==> config.mk <==
export PLATFORM = ihp-sg13g2
export DESIGN_NAME = aleb_seq_cmp_flat
export DESIGN_NICKNAME = d
export VERILOG_FILES = /design/src/rtl/aleb_seq_cmp_if.sv /design/src/rtl/aleb_seq_cmp.sv /design/src/flat_wrapper.sv
export SDC_FILE = /design/constraint.sdc
export NUM_CORES = 1
export LEC_CHECK = 0
export ABC_AREA = 0
export BUFFER_PORTS_ARGS = -buffer_cell sg13g2_buf_2
export CAP_MARGIN = 20
export CORE_MARGIN = 20
export CORE_UTILIZATION = 56
export CTS_CLUSTER_DIAMETER = 150
export DETAILED_ROUTE_END_ITERATION = 8
export PLACE_DENSITY = 0.88
export SKIP_CTS_REPAIR_TIMING = 1
export SLEW_MARGIN = 20
export SYNTH_ARGS = -nofsm -noshare
export SYNTH_HDL_FRONTEND = slang
export SYNTH_SLANG_ARGS = --single-unit
==> constraint.sdc <==
create_clock -name clk -period 0.8 [get_ports clk]
set_input_delay 0 -clock clk [delete_from_list [all_inputs] [get_ports clk]]
set_output_delay 0 -clock clk [all_outputs]
set_load 0.01 [all_outputs]
==> src/rtl/aleb_seq_cmp_if.sv <==
// Handshake and operand bundle for aleb_seq_cmp.
// The eq signal exists only when ALEB_SEQ_EQ_EN is defined.
interface aleb_seq_cmp_if #(
  parameter int WIDTH = 16
) ();
  logic             start;
  logic [WIDTH-1:0] a;
  logic [WIDTH-1:0] b;
  logic             ci;
  logic             busy;
  logic             done;
  logic             le;
`ifdef ALEB_SEQ_EQ_EN
  logic             eq;

  modport master (output start, a, b, ci, input busy, done, le, eq);
  modport slave  (input start, a, b, ci, output busy, done, le, eq);
`else
  modport master (output start, a, b, ci, input busy, done, le);
  modport slave  (input start, a, b, ci, output busy, done, le);
`endif
endinterface

==> src/rtl/aleb_seq_cmp.sv <==
// Multi-cycle A<=B comparator: WIDTH-bit operands resolved LSB-first, SLICE bits per clock.
// Optional A==B output enabled by defining ALEB_SEQ_EQ_EN.
//
// state | meaning
// IDLE  | waiting for start; le/eq hold the last result
// RUN   | carry chain advancing one slice per clock
module aleb_seq_cmp #(
  parameter int WIDTH  = 16,
  parameter int SLICE  = 2,
  parameter int SIGNED = 0
) (
  input logic          clk,
  input logic          rst,
  aleb_seq_cmp_if.slave bus
);

  localparam int N  = WIDTH / SLICE;
  localparam int CW = (N > 1) ? $clog2(N) : 1;
  // Flipping the MSB maps two's-complement onto offset-binary, so the unsigned chain yields a signed compare.
  localparam logic [WIDTH-1:0] SIGN_FLIP = (SIGNED != 0) ? (WIDTH'(1) << (WIDTH - 1)) : '0;

  if ((SLICE < 1) || (SLICE > WIDTH) || ((WIDTH % SLICE) != 0)) begin : g_bad_param
    $error("aleb_seq_cmp: WIDTH must be a multiple of SLICE, with 1 <= SLICE <= WIDTH");
  end

  typedef enum logic {IDLE, RUN} state_t;

  state_t           state_q, state_d;
  logic [WIDTH-1:0] a_q, a_d;
  logic [WIDTH-1:0] b_q, b_d;
  logic             carry_q, carry_d;
  logic [CW-1:0]    cnt_q, cnt_d;
  logic             done_q, done_d;
  logic             le_q, le_d;
`ifdef ALEB_SEQ_EQ_EN
  logic             eq_acc_q, eq_acc_d;
  logic             eq_q, eq_d;
  logic             slice_eq;
`endif

  logic accept;
  logic last;
  logic chain_c;

  assign accept = (state_q == IDLE) && bus.start;
  assign last   = (cnt_q == CW'(N - 1));

  always_comb begin
    chain_c = carry_q;
    for (int i = 0; i < SLICE; i++) begin
      chain_c = (~a_q[i] & b_q[i]) | (~a_q[i] & chain_c) | (b_q[i] & chain_c);
    end
  end

`ifdef ALEB_SEQ_EQ_EN
  assign slice_eq = (a_q[SLICE-1:0] == b_q[SLICE-1:0]);
`endif

  always_ff @(posedge clk) begin
    if (rst) begin
      state_q <= IDLE;
    end else begin
      state_q <= state_d;
    end
  end

  always_comb begin
    state_d = state_q;
    case (state_q)
      IDLE:    if (bus.start) state_d = RUN;
      RUN:     if (last)      state_d = IDLE;
      default: state_d = IDLE;
    endcase
  end

  always_comb begin
    bus.busy = (state_q == RUN);
    bus.done = done_q;
    bus.le   = le_q;
`ifdef ALEB_SEQ_EQ_EN
    bus.eq   = eq_q;
`endif
  end

  always_comb begin
    a_d     = a_q;
    b_d     = b_q;
    carry_d = carry_q;
    cnt_d   = cnt_q;
    done_d  = 1'b0;
    le_d    = le_q;
`ifdef ALEB_SEQ_EQ_EN
    eq_acc_d = eq_acc_q;
    eq_d     = eq_q;
`endif
    if (accept) begin
      a_d     = bus.a ^ SIGN_FLIP;
      b_d     = bus.b ^ SIGN_FLIP;
      carry_d = bus.ci;
      cnt_d   = '0;
      le_d    = 1'b0;
`ifdef ALEB_SEQ_EQ_EN
      eq_acc_d = 1'b1;
`endif
    end else if (state_q == RUN) begin
      a_d     = a_q >> SLICE;
      b_d     = b_q >> SLICE;
      carry_d = chain_c;
      cnt_d   = cnt_q + CW'(1);
`ifdef ALEB_SEQ_EQ_EN
      eq_acc_d = eq_acc_q & slice_eq;
`endif
      if (last) begin
        le_d   = chain_c;
        done_d = 1'b1;
`ifdef ALEB_SEQ_EQ_EN
        eq_d   = eq_acc_q & slice_eq;
`endif
      end
    end
  end

  always_ff @(posedge clk) begin
    if (rst) begin
      a_q     <= '0;
      b_q     <= '0;
      carry_q <= 1'b0;
      cnt_q   <= '0;
      done_q  <= 1'b0;
      le_q    <= 1'b0;
`ifdef ALEB_SEQ_EQ_EN
      eq_acc_q <= 1'b0;
      eq_q     <= 1'b0;
`endif
    end else begin
      a_q     <= a_d;
      b_q     <= b_d;
      carry_q <= carry_d;
      cnt_q   <= cnt_d;
      done_q  <= done_d;
      le_q    <= le_d;
`ifdef ALEB_SEQ_EQ_EN
      eq_acc_q <= eq_acc_d;
      eq_q     <= eq_d;
`endif
    end
  end

endmodule

==> src/flat_wrapper.sv <==
// flat-port wrapper written by rule: the top's interface ports become plain ports
module aleb_seq_cmp_flat 
#(
  parameter int WIDTH  = 16,
  parameter int SLICE  = 2,
  parameter int SIGNED = 0
)
  (clk, rst, bus_start, bus_a, bus_b, bus_ci, bus_busy, bus_done, bus_le);
  aleb_seq_cmp_if #(.WIDTH(WIDTH)) bus_i ();
  input logic clk;
  input logic rst;
  input wire logic [$bits(bus_i.start)-1:0] bus_start;
  input wire logic [$bits(bus_i.a)-1:0] bus_a;
  input wire logic [$bits(bus_i.b)-1:0] bus_b;
  input wire logic [$bits(bus_i.ci)-1:0] bus_ci;
  output wire logic [$bits(bus_i.busy)-1:0] bus_busy;
  output wire logic [$bits(bus_i.done)-1:0] bus_done;
  output wire logic [$bits(bus_i.le)-1:0] bus_le;
  assign bus_i.start = bus_start;
  assign bus_i.a = bus_a;
  assign bus_i.b = bus_b;
  assign bus_i.ci = bus_ci;
  assign bus_busy = bus_i.busy;
  assign bus_done = bus_i.done;
  assign bus_le = bus_i.le;
  aleb_seq_cmp #(.WIDTH(WIDTH), .SLICE(SLICE), .SIGNED(SIGNED)) u_core (.clk(clk), .rst(rst), .bus(bus_i));
endmodule
* Word-level counts from Yosys, hierarchy flattened
Index checks and enable logic that the tools add are counted.
** Word-level totals
- Register bits :: 39
- Latch bits :: 0
- RAM bits :: 0
- ROM bits :: 0
- Input bits :: 36
- Output and inout bits :: 3
- Logic and storage cells :: 37
- Memories :: 0
** Cells by class
- Add/subtract/negate cells :: 1
- Multipliers :: 0
- Div/mod/pow operators :: 0
- Order comparisons :: 0
- Equal/unequal tests :: 1
- Shift operators :: 0
- Mux-type cells :: 10
- Bitwise gates (word level) :: 13
- Reduce and logical (&&, ||, !) cells :: 5
** Operators by type and width (count)
- $mux 16 :: 4
- $and 1x1->1 :: 6
- $mux 1 :: 5
- $or 1x1->1 :: 4
- $add 3x1->3 const B :: 1
- $eq 3x3->1 const B :: 1
- $not 1->1 :: 3
- $reduce_or 3->1 :: 1
- $pmux 1 s2 :: 1
- $reduce_and 2->1 :: 1
- $reduce_bool 2->1 :: 1
- $reduce_or 2->1 :: 1
- $logic_and 1x1->1 :: 1

* Logic depth before layout (Yosys ltp)
Gate-level depths: netlist of the first run.
- Word-level depth :: 9
- Depth in mapped cells :: 5
- Depth with buffers taken out :: 3

* Least setup slack after synthesis of the first run
Ideal clock, no wire load.
- Path type :: register to register
- From :: register u_core.state_q (netlist: u_core.bus.busy)
- To :: register u_core.le_q (netlist: u_core.bus.le)
- Setup time :: 0.140 ns
- Arrival :: 0.640 ns
- Required time :: 0.660 ns
- Slack :: 0.020 ns
- Stages on the path, launching flop included :: 4
- Path buffers :: 1
- Clock period less this slack :: 0.780 ns
- Cells stage by stage :: dfrbpq_1 -> buf_8 -> nand4_1 -> a221oi_1
** Between the ends
- Word-level cells in the longest chain between the ends :: 3
- Elaborated cells between the ends (all ways) :: 4
- Classes of those cells :: 1 x bitwise; 3 x reduce/logical
** RTL lines
- start, declared :: RTL line aleb_seq_cmp.sv:28 : state_t state_q, state_d;
- start signal, assigned :: RTL line aleb_seq_cmp.sv:63 : state_q <= state_d;
- $not 1->1 (no line)
- $logic_and 1x1->1 :: RTL line aleb_seq_cmp.sv:45 : assign accept = (state_q == IDLE) && bus.start;
- $reduce_or 2->1 (no line)
- end signal, assigned :: RTL line aleb_seq_cmp.sv:141 : le_q <= le_d;
- end, declared :: RTL line aleb_seq_cmp.sv:34 : logic le_q, le_d;
Several ways; a longest one is shown, not always the timed one.
A chain may end at the register's enable or synchronous reset.

* Worst setup path in the final report of the first run
- From :: register u_core.carry_q
- To :: register u_core.le_q (netlist: u_core.bus.le)
** Between the ends
- Word-level cells in the longest chain between the ends :: 6
- Elaborated cells between the ends (all ways) :: 8
- Classes of those cells :: 8 x bitwise
** RTL lines
- start, declared :: RTL line aleb_seq_cmp.sv:31 : logic carry_q, carry_d;
- start signal, assigned :: RTL line aleb_seq_cmp.sv:138 : carry_q <= carry_d;
- $and 1x1->1 :: RTL line aleb_seq_cmp.sv:51 : chain_c = (~a_q[i] & b_q[i]) | (~a_q[i] & chain_c) | (b_q[i] & chain_c);
- $or 1x1->1 :: RTL line aleb_seq_cmp.sv:51
- $or 1x1->1 * :: RTL line aleb_seq_cmp.sv:51
- $and 1x1->1 :: RTL line aleb_seq_cmp.sv:51
- $or 1x1->1 :: RTL line aleb_seq_cmp.sv:51
- $or 1x1->1 * :: RTL line aleb_seq_cmp.sv:51
Every way passes the cells marked *; elsewhere a longest branch is shown, timed or not.

==> impl_results.rst, run 1 <==
.. list-table::
   :header-rows: 1

   * - Metric
     - Value
   * - Count of maximum capacitance violations
     - 0
   * - Average routed wire per standard cell
     - 20.8 microns
   * - Final worst path period need
     - 800 ps
   * - Detailed Route Iter0 Violations
     - 80
   * - Worst setup path class
     - register to register
   * - Worst Max-Slew Pin Slew
     - 183 ps
   * - Most common cell after layout, fill and taps aside
     - nand2_1
   * - Final #Nets
     - roughly 360
   * - Die H
     - 121 microns
   * - Start point of the critical path
     - u_core.carry_q
   * - Buffer type at the clock tree root
     - buf_4
   * - Synthesized area per cell
     - 17.4 sq um
   * - Largest net degree at the start of global routing
     - 9
   * - Vias/cell
     - roughly 5.1
   * - CTS tree
     - done
   * - Part of the power in registers
     - 69.0%
   * - Reg2Reg Launch Point
     - u_core.carry_q
   * - Cell-internal power
     - 3410 uW
   * - First-pass detailed-route iteration total
     - 4
   * - Antenna violations before repair
     - 0
   * - Horizontal extent of the die
     - 121 microns
   * - Antenna diode instance count
     - 0
   * - Synthesis-to-finish area growth
     - 25.3%
   * - Final wirelength
     - 6690 microns
   * - TritonCTS Buffers
     - 9
   * - Total count of max-transition violations in the final report
     - 0
   * - Fraction of final layout cells sized beyond drive strength 1
     - 19.6%
   * - Final hold violation count
     - 0
   * - Routed Metal4 length
     - 166 microns
   * - Final critical-path setup slack
     - -0.0498 ps
   * - Yosys Warn Count
     - 1
   * - Final-layout setup total negative slack
     - -0.0498 ps
   * - Ordered cell list for the critical path
     - nand2b_1 > nand4_1 > a221oi_1
   * - Final clock period utilization by the worst path
     - 100%
   * - Overall global routing resource usage
     - roughly 6.5%
   * - Commonest cells after routing, fill and taps aside
     - nand2_1 (57), buf_2 (46), tiehi (39)
   * - Number of distinct library cells after synthesis
     - 20
   * - Clock latency of the later-clocked register in the worst-skew pair
     - roughly 220 ps
   * - Std cell rows
     - 20
   * - Result of the run
     - finished, violations left
   * - Count of port buffers added during placement
     - 38
   * - Via count of the first global-routing pass
     - approximately 1700
   * - CP required
     - approximately 870 ps
   * - Synthesized instance count
     - around 210
   * - Worst VDD drop
     - slightly above 7 mV
   * - Net switching fraction of the power
     - between 15 and 20%
   * - Tap cells
     - 0
   * - Number of setup violations in the final report
     - 1
   * - Max Fanout on Critical Path
     - 3
   * - Starting density of the core
     - 60.6%
   * - Violated checks
     - negative setup slack
   * - Kind of start point of the critical path
     - register
   * - Number of top-level pins
     - 39
   * - Share of power burned in combinational logic
     - 10.5%
   * - Worst hold path startpoint
     - bus_b[15]
   * - Setup repair after global routing missed its margin
     - true
   * - Number of buffers on the longest clock path
     - 2
   * - Metal2 Routed Length
     - ~3800 microns
   * - Switching Power
     - approximately 660 uW
   * - Number of max-fanout violations in the final report
     - 0
   * - Max stage delay on crit path
     - 200 ps
   * - Final routed DRC violation total
     - 0
   * - Max transition margin
     - 92.7%
   * - Global route total overflow
     - 0
   * - Post-Place Cells
     - 306
   * - Synthesized area
     - 3690 sq um
   * - Part of the Yosys area used for sequential elements
     - between 50% and 60%
   * - Type of element capturing the critical path
     - register
   * - Die outline area
     - 14700 sq um
   * - Non-filler instance count after layout
     - 321
   * - Routed Metal3 length
     - 2720 microns
   * - FMAX
     - 1250 MHz
   * - CTS sink count
     - 39
   * - Cell area power density
     - 879 nW/um^2
   * - Global-route wire length before repair
     - a little over 10000 microns
   * - Overall via count from detail_route
     - around 1600
   * - # H-tree levels
     - 3
   * - Clock skew
     - 1.87 ps
   * - Total half-perimeter wirelength after legalization and detailed placement
     - 5200 microns
   * - Slowest library cell on the worst path
     - dfrbpq_2
   * - Antenna Nets Post-Route
     - 0
   * - Total leakage power
     - 0.117 uW
   * - Clock share of power
     - 20.5%
   * - WP data arrival
     - 870 ps
   * - Placeable core region
     - between 6000 and 7000 sq um
   * - Clock-pin transition on the worst setup and hold timing paths
     - around 40 ps
   * - Hold/Removal Path Class
     - primary input to register
   * - Gp weighted congestion
     - 0.508
   * - Count of state elements after synthesis
     - 39
==> sequential cells by signal, summed over array words and instances, names as in the netlist <==
register         cells
u_core.a_q          16
u_core.b_q          16
u_core.bus.busy      1
u_core.bus.done      1
u_core.bus.le        1
u_core.carry_q       1
u_core.cnt_q         3
==> metal layers <==
metal,part of all wire (%),up-vias,global-route usage [%]
Metal2,57,703,17.3
Metal3,41,22,9.77
Metal4,2.5,0,0
Metal1,-,923,-
Metal5,0,-,0
==> kinds of logic (layout without fill, tap and decap cells) <==
| kind of cell | after synthesis | after routing | share of synthesized area (%) |
|---|---|---|---|
| mux | 28 | 28 | 13.8 |
| other cells | 1 | 39 | 0.197 |
| compound gates | 42 | 42 | 11.0 |
| flops | 39 | 39 | 51.7 |
| buf+inv | 21 | 92 | 6.14 |
| simple gates | 80 | 80 | 16.8 |
| xor+xnor | 1 | 1 | 0.393 |
==> Yosys cell counts <==
cell type	count	area [sq um]
a21o_1	2	25.4
a21oi_1	36	327
a221oi_1	3	43.5
and2_1	4	36.3
buf_1	8	58.1
buf_2	2	18.1
buf_8	5	118
dfrbpq_1	39	1910
inv_1	6	32.7
mux2_1	28	508
nand2_1	57	414
nand2b_1	5	45.4
nand3_1	3	27.2
nand4_1	2	21.8
nor2_1	3	21.8
nor3_1	5	45.4
o21ai_1	1	9.07
or2_1	1	9.07
tiehi	1	7.26
xor2_1	1	14.5
==> worst max-delay path: cells and delay by family, from the launching register on <==
family | cells | cell delay (ps)
AO/OA/AOI/OAI | 1 | 180
AND/OR/NAND/NOR | 2 | 270
flip-flops | 1 | 200
==> worst paths after layout <==
path	to	slack, ps	depth (start not counted)
worst max-delay path	u_core.bus.le	-0.05	3
worst min-delay path	u_core.b_q[15]	10	4
worst max register to register	u_core.bus.le	-0.05	3
worst min register to register	u_core.b_q[6]	290	2
==> power groups by stage <==
stage,Sequential [uW],Combinational (uW),Clock [uW]
finish,2800,429,834
global route,2810,468,939
detailed placement,2830,402,0
CTS,2800,406,860
floorplan,2820,283,0
global placement,2830,394,0
==> metrics by stage <==
step	cell area [sq um]	hold slack [ps]	utilization [%]	setup slack, ps	total power, uW
global route	4630	0.704	75.9	-21.4	4220
finish	4630	11.9	75.9	-0.0498	4070
global placement	4400	178	72.2	35.7	3220
CTS	4540	-50.8	74.4	-14.3	4070
floorplan	3970	111	-	20.1	3100
detailed placement	4400	190	72.2	0.158	3230
==> area by class of cell <==
cell class / count / area, sq um
clock buffer: 9 / 131
clock inverter: 1 / 5.44
fill: 276 / 1470
inverter: 6 / 34.5
multi-input combinational: 151 / 1550
sequential: 39 / 1920
tie: 39 / 283
timing repair buffer: 76 / 709
No activity file was read; power rests on OpenSTA's default activity.
==> run 2: changes to the inputs <==
- RECOVER_POWER: unset -> 50
==> run 2 against run 1 <==
Net effect:
- the flow now finishes without violations
- die area unchanged
- via count down 0.24%
- sequential cell count unchanged
- final cell count unchanged
- maximum frequency up 1.3%
- critical path depth unchanged
- global-route usage unchanged
- clock skew about the same
- critical endpoint is now u_core.carry_q
- highest routed layer unchanged
==> impl_results.rst, run 2 (synthesis results as in run 1) <==
.. list-table::
   :header-rows: 1

   * - Metric
     - Value
   * - Reg2Reg Launch Point
     - u_core.b_q[0]
   * - Total half-perimeter wirelength after legalization and detailed placement
     - 5200 microns
   * - Type of element capturing the critical path
     - register
   * - Most common cell after layout, fill and taps aside
     - nand2_1
   * - Kind of start point of the critical path
     - register
   * - Final routed DRC violation total
     - 0
   * - Setup repair after global routing missed its margin
     - true
   * - Cell-internal power
     - ~3400 uW
   * - Starting density of the core
     - 60.6%
   * - Slowest library cell on the worst path
     - dfrbpq_2
   * - Number of top-level pins
     - 39
   * - FMAX
     - around 1300 MHz
   * - Fraction of final layout cells sized beyond drive strength 1
     - 18.4%
   * - Final clock period utilization by the worst path
     - 98.8%
   * - Share of power burned in combinational logic
     - 10.5%
   * - Std cell rows
     - 20
   * - Largest net degree at the start of global routing
     - 9
   * - Total count of max-transition violations in the final report
     - 0
   * - Net switching fraction of the power
     - 16.3%
   * - Post-layout total power
     - 4070 uW
   * - Global-route wire length before repair
     - 10300 microns
   * - Horizontal extent of the die
     - 121 microns
   * - Depth of the worst register-to-register path
     - 3
   * - Tap cells
     - 0
   * - Worst setup path class
     - register to register
   * - First-pass detailed-route iteration total
     - 4
   * - Sink of the worst hold path
     - u_core.b_q[15]
   * - Max Fanout on Critical Path
     - 3
   * - CTS sink count
     - 39
   * - WP data arrival
     - 870 ps
   * - Result of the run
     - finished, final reports clean
   * - Part of the power in registers
     - 69.0%
   * - Clock skew
     - slightly below 2 ps
   * - Switching Power
     - between 600 and 700 uW
   * - TritonCTS Buffers
     - 9
   * - Buffer type at the clock tree root
     - buf_4
   * - Placeable core region
     - between 6000 and 7000 sq um
   * - Clock share of power
     - 20.5%
   * - Commonest cells after routing, fill and taps aside
     - nand2_1 (57), buf_2 (42), tiehi (39)
   * - Final hold violation count
     - 0
   * - Hold path depth
     - 4
   * - Antenna violations before repair
     - 0
   * - Overall via count from detail_route
     - 1644
   * - Reg2reg end
     - u_core.carry_q
   * - CP required
     - 880 ps
   * - Antenna Nets Post-Route
     - 0
   * - Clock-pin transition on the worst setup and hold timing paths
     - 40 ps
   * - Ordered cell list for the critical path
     - nand2b_1 > nand4_1 > a221oi_1
   * - Synthesis-to-finish area growth
     - 25.1%
   * - Die outline area
     - approximately 15000 sq um
   * - Vias/cell
     - 5.12
   * - Gp weighted congestion
     - 0.508
   * - Average routed wire per standard cell
     - 20.7 microns
   * - Clock latency of the later-clocked register in the worst-skew pair
     - 220 ps
   * - Worst Max-Slew Pin Slew
     - 170 ps
   * - Detailed Route Iter0 Violations
     - 95
   * - Number of buffers on the longest clock path
     - 2
   * - CTS tree
     - done
   * - Count of port buffers added during placement
     - 38
   * - Total leakage power
     - 0.117 uW
   * - Worst hold path startpoint
     - bus_b[15]
   * - Hold/Removal Path Class
     - primary input to register
   * - Via count of the first global-routing pass
     - 1694
   * - Cell area power density
     - 880 nW/um^2
   * - Largest registers ranked by flip-flop count
     - u_core.a_q: 16 flops, u_core.b_q: 16 flops, u_core.cnt_q: 3 flops
   * - Number of setup violations in the final report
     - 0
   * - Overall global routing resource usage
     - 6.54%
   * - Global route total overflow
     - 0
   * - Share of the core filled with cells in the final layout
     - 75.8%
   * - Die H
     - ~120 microns
   * - Final worst path period need
     - 790 ps
   * - Max transition margin
     - 93.2%
   * - Max stage delay on crit path
     - roughly 200 ps
   * - Final wirelength
     - 6660 microns
   * - Count of maximum capacitance violations
     - 0
   * - Count of buffer and inverter cells on the critical path
     - 0
   * - Antenna diode instance count
     - 0
   * - Final #Nets
     - 358
   * - Worst VDD drop
     - 7.19 mV
   * - Dominant delay contributor by cell family on the critical path
     - simple AND/OR/NAND/NOR gates
   * - Setup slack of the most critical reg-to-reg path
     - 10 ps
   * - # H-tree levels
     - 3
   * - Number of max-fanout violations in the final report
     - 0
[run 2: changes by cell type in the layout (fill, tap and decap cells not counted)]
cell,before,now
buf_1,23,27
buf_2,46,42
[run 2: worst min-delay path: stages]
cell	delay [ps]
buf_2	60
and2_1	70
a21oi_1	40
nor3_1	30
[run 2: power by group through the flow]
stage	Clock (uW)	Sequential [uW]	Combinational [uW]
detailed placement	0	2830	402
CTS	860	2800	406
floorplan	0	2820	283
global route	939	2810	467
finish	835	2800	428
global placement	0	2830	394
[run 2: through the flow]
step,TNS (ps),instance area (sq um),setup slack [ps],hold slack [ps],instances
after global placement,0,4400,35.7,178,306
after detailed placement,0,4400,0.158,190,306
after global routing,-80.3,4620,-21.4,0.704,321
final,0,4620,9.89,11.5,321
after floorplan,0,3970,20.1,111,250
after CTS,-36.9,4540,-14.3,-50.8,316
[run 2: how the worst max path moves through the flow]
stage	end	from	cells past startpoint
after floorplan	u_core.bus.le	u_core.bus.busy	3
after global placement	u_core.b_q[11]	u_core.bus.busy	4
after detailed placement	u_core.b_q[10]	u_core.bus.busy	4
after CTS	u_core.b_q[10]	u_core.bus.busy	4
after global routing	u_core.bus.le	u_core.b_q[0]	3
final	u_core.carry_q	u_core.b_q[0]	3
[run 2: cell type report]
type                       count  area (sq um)
clock buffer                   9           131
clock inverter                 1          5.44
fill                         279          1480
inverter                       6          34.5
multi-input combinational    151          1550
sequential                    39          1920
tie                           39           283
timing repair buffer          76           702
[run 2: routing by layer]
metal	GRT usage, %	up-vias	wire (microns)
Metal5	0	-	0
Metal4	0	0	178
Metal3	9.77	30	2700
Metal2	17.3	690	3770
Metal1	-	924	-
==> run 3: changes to the inputs <==
- CORE_ASPECT_RATIO: unset -> 1.25
==> run 3 against run 2 <==
Net effect:
- worst hold slack worse by 8.1 ps
- maximum frequency is 3.5% higher
- global-route usage is 0.12 points higher
==> impl_results.rst, run 3 (synthesis results as in run 1) <==
.. list-table::
   :header-rows: 1

   * - Metric
     - Value
   * - Clock skew
     - 4.90 ps
   * - Filler Cells Inserted
     - 294
   * - Die outline area
     - approximately 15000 sq um
   * - Final #Nets
     - 350
   * - Hold/Removal Path Class
     - primary input to register
   * - Area taken by flip-flops and latches
     - roughly 1900 sq um
   * - Count of port buffers added during placement
     - 38
   * - Worst setup path class
     - primary input to register
   * - Switching Power
     - 673 uW
   * - Placed cell area
     - 4410 sq um
   * - Type of element capturing the critical path
     - register
   * - Max stage delay on crit path
     - 360 ps
   * - Clock share of power
     - 20.8%
   * - TritonCTS Buffers
     - 9
   * - Reg2reg end
     - u_core.carry_q
   * - Hold slack final
     - 3.38 ps
   * - Antenna diode instance count
     - 0
   * - Total count of max-transition violations in the final report
     - 0
   * - Number of max-fanout violations in the final report
     - 0
   * - FMAX
     - 1310 MHz
   * - Clock latency of the later-clocked register in the worst-skew pair
     - 230 ps
   * - Largest registers ranked by flip-flop count
     - u_core.a_q: 16 flops, u_core.b_q: 16 flops, u_core.cnt_q: 3 flops
   * - Final clock period utilization by the worst path
     - 95.4%
   * - Final routed DRC violation total
     - 0
   * - Fin area
     - 4570 sq um
   * - Fraction of final layout cells sized beyond drive strength 1
     - 19.5%
   * - Clock-pin transition on the worst setup and hold timing paths
     - 40 ps
   * - Reg2Reg Launch Point
     - u_core.carry_q
   * - Cell area power density
     - about 890 nW/um^2
   * - WP data arrival
     - 860 ps
   * - Number of buffers on the longest clock path
     - 2
   * - Placeable core region
     - around 6300 sq um
   * - Number of top-level pins
     - 39
   * - Most common cell after layout, fill and taps aside
     - nand2_1
   * - Die H
     - 131 microns
   * - Horizontal extent of the die
     - about 110 microns
   * - Antenna violations before repair
     - 0
   * - Average routed wire per standard cell
     - 21.3 microns
   * - Hold path depth
     - 4
   * - Kind of start point of the critical path
     - primary input
   * - Total leakage power
     - around 0.13 uW
   * - Part of the power in registers
     - 68.7%
   * - Count of maximum capacitance violations
     - 0
   * - Share of power burned in combinational logic
     - 10.5%
   * - Max transition margin
     - 93.5%
   * - Commonest cells after routing, fill and taps aside
     - nand2_1 (56), buf_2 (44), tiehi (39)
   * - Final worst path period need
     - roughly 760 ps
   * - CP required
     - 890 ps
   * - Starting density of the core
     - 59.0%
   * - Detailed Route Iter0 Violations
     - 86
   * - Worst hold path startpoint
     - bus_a[14]
   * - Overall via count from detail_route
     - 1656
   * - Total half-perimeter wirelength after legalization and detailed placement
     - 5320 microns
   * - # H-tree levels
     - 3
   * - Ordered cell list for the critical path
     - dlygate4sd3_1 > buf_1 > buf_1 > buf_1 > nor3_1
   * - Sink of the worst hold path
     - u_core.a_q[14]
   * - Max Fanout on Critical Path
     - 7
   * - Via count of the first global-routing pass
     - 1748
   * - Worst VDD drop
     - around 13 mV
   * - Global route total overflow
     - 0
   * - Vias/cell
     - 5.29
   * - Final wirelength
     - 6660 microns
   * - Largest net degree at the start of global routing
     - 9
   * - First-pass detailed-route iteration total
     - 6
   * - Std cell rows
     - 23
   * - Global-route wire length before repair
     - 10600 microns
   * - Synthesis-to-finish area growth
     - 23.7%
   * - Depth of the worst register-to-register path
     - 3
   * - Setup slack of the most critical reg-to-reg path
     - 60 ps
   * - Tap cells
     - 0
   * - Cell-internal power
     - roughly 3400 uW
   * - CTS tree
     - done
   * - Slowest library cell on the worst path
     - dlygate4sd3_1
   * - Overall global routing resource usage
     - between 6 and 7%
   * - Antenna Nets Post-Route
     - 0
   * - Result of the run
     - finished, final reports clean
   * - Number of setup violations in the final report
     - 0
   * - Net switching fraction of the power
     - 16.5%
   * - Worst Max-Slew Pin Slew
     - 164 ps
   * - Buffer type at the clock tree root
     - buf_4
   * - Gp weighted congestion
     - between 0.4 and 0.5
   * - CTS sink count
     - 39
   * - Most frequent CP cell
     - buf_1
   * - Area occupied by multi-input gates
     - 1560 sq um
   * - Final hold violation count
     - 0
run 3: cell types whose count changed in the layout (fill, tap and decap cells not counted), sizes merged:
| cell | change |
|---|---|
| buf | -6 |
| dlygate4sd3 | -2 |
run 3: per-layer routing:
layer / track usage, % / vias to the layer above / routed length, microns
Metal1: - / 912 / -
Metal2: 18.3 / 718 / 3940
Metal3: 9.38 / 26 / 2610
Metal4: 0 / 0 / 109
Metal5: 0 / - / 0
run 3: worst max path at each step:
stage / from / endpoint / slack [ps] / depth (start not counted)
finish: rst / u_core.a_q[15] / 40 / 5
global route: u_core.bus.busy / u_core.b_q[4] / -0.6 / 5
CTS: u_core.bus.busy / u_core.a_q[4] / -10 / 5
detailed placement: u_core.bus.busy / u_core.a_q[4] / 4 / 5
global placement: u_core.bus.busy / u_core.b_q[8] / 50 / 4
floorplan: u_core.bus.busy / u_core.bus.le / 20 / 3
run 3: stage by stage:
stage | TNS [ps] | std cells | utilization, % | total power [uW] | worst slack, ps
2_1_floorplan | 0 | 250 | - | 3100 | 20.1
3_3_place_gp | 0 | 302 | 70.4 | 3230 | 48.4
3_5_place_dp | 0 | 302 | 70.4 | 3240 | 4.18
4_1_cts | -21.5 | 312 | 72.6 | 4090 | -11.0
5_1_grt | -0.737 | 313 | 73.0 | 4220 | -0.619
6_report | 0 | 313 | 73.0 | 4080 | 36.6
run 3: worst max-delay path: cells and delay by family:
kind | cells | cell delay, ps
buffers and inverters | 4 | 740
and+or+nand+nor | 1 | 120
run 3: power groups by stage:
stage | clock (uW) | sequential (uW) | combinational [uW]
final | 849 | 2800 | 427
after global routing | 948 | 2800 | 470
after CTS | 875 | 2800 | 417
after detailed placement | 0 | 2830 | 414
after global placement | 0 | 2830 | 404
after floorplan | 0 | 2820 | 283
run 3: area by class of cell:
class / count / share of cell area [%]
Sequential cell: 39 / 41.9
Multi-Input combinational cell: 151 / 34.1
Timing Repair Buffer: 68 / 14.1
Tie cell: 39 / 6.20
Clock buffer: 9 / 2.86
Inverter: 6 / 0.715
Clock inverter: 1 / 0.119
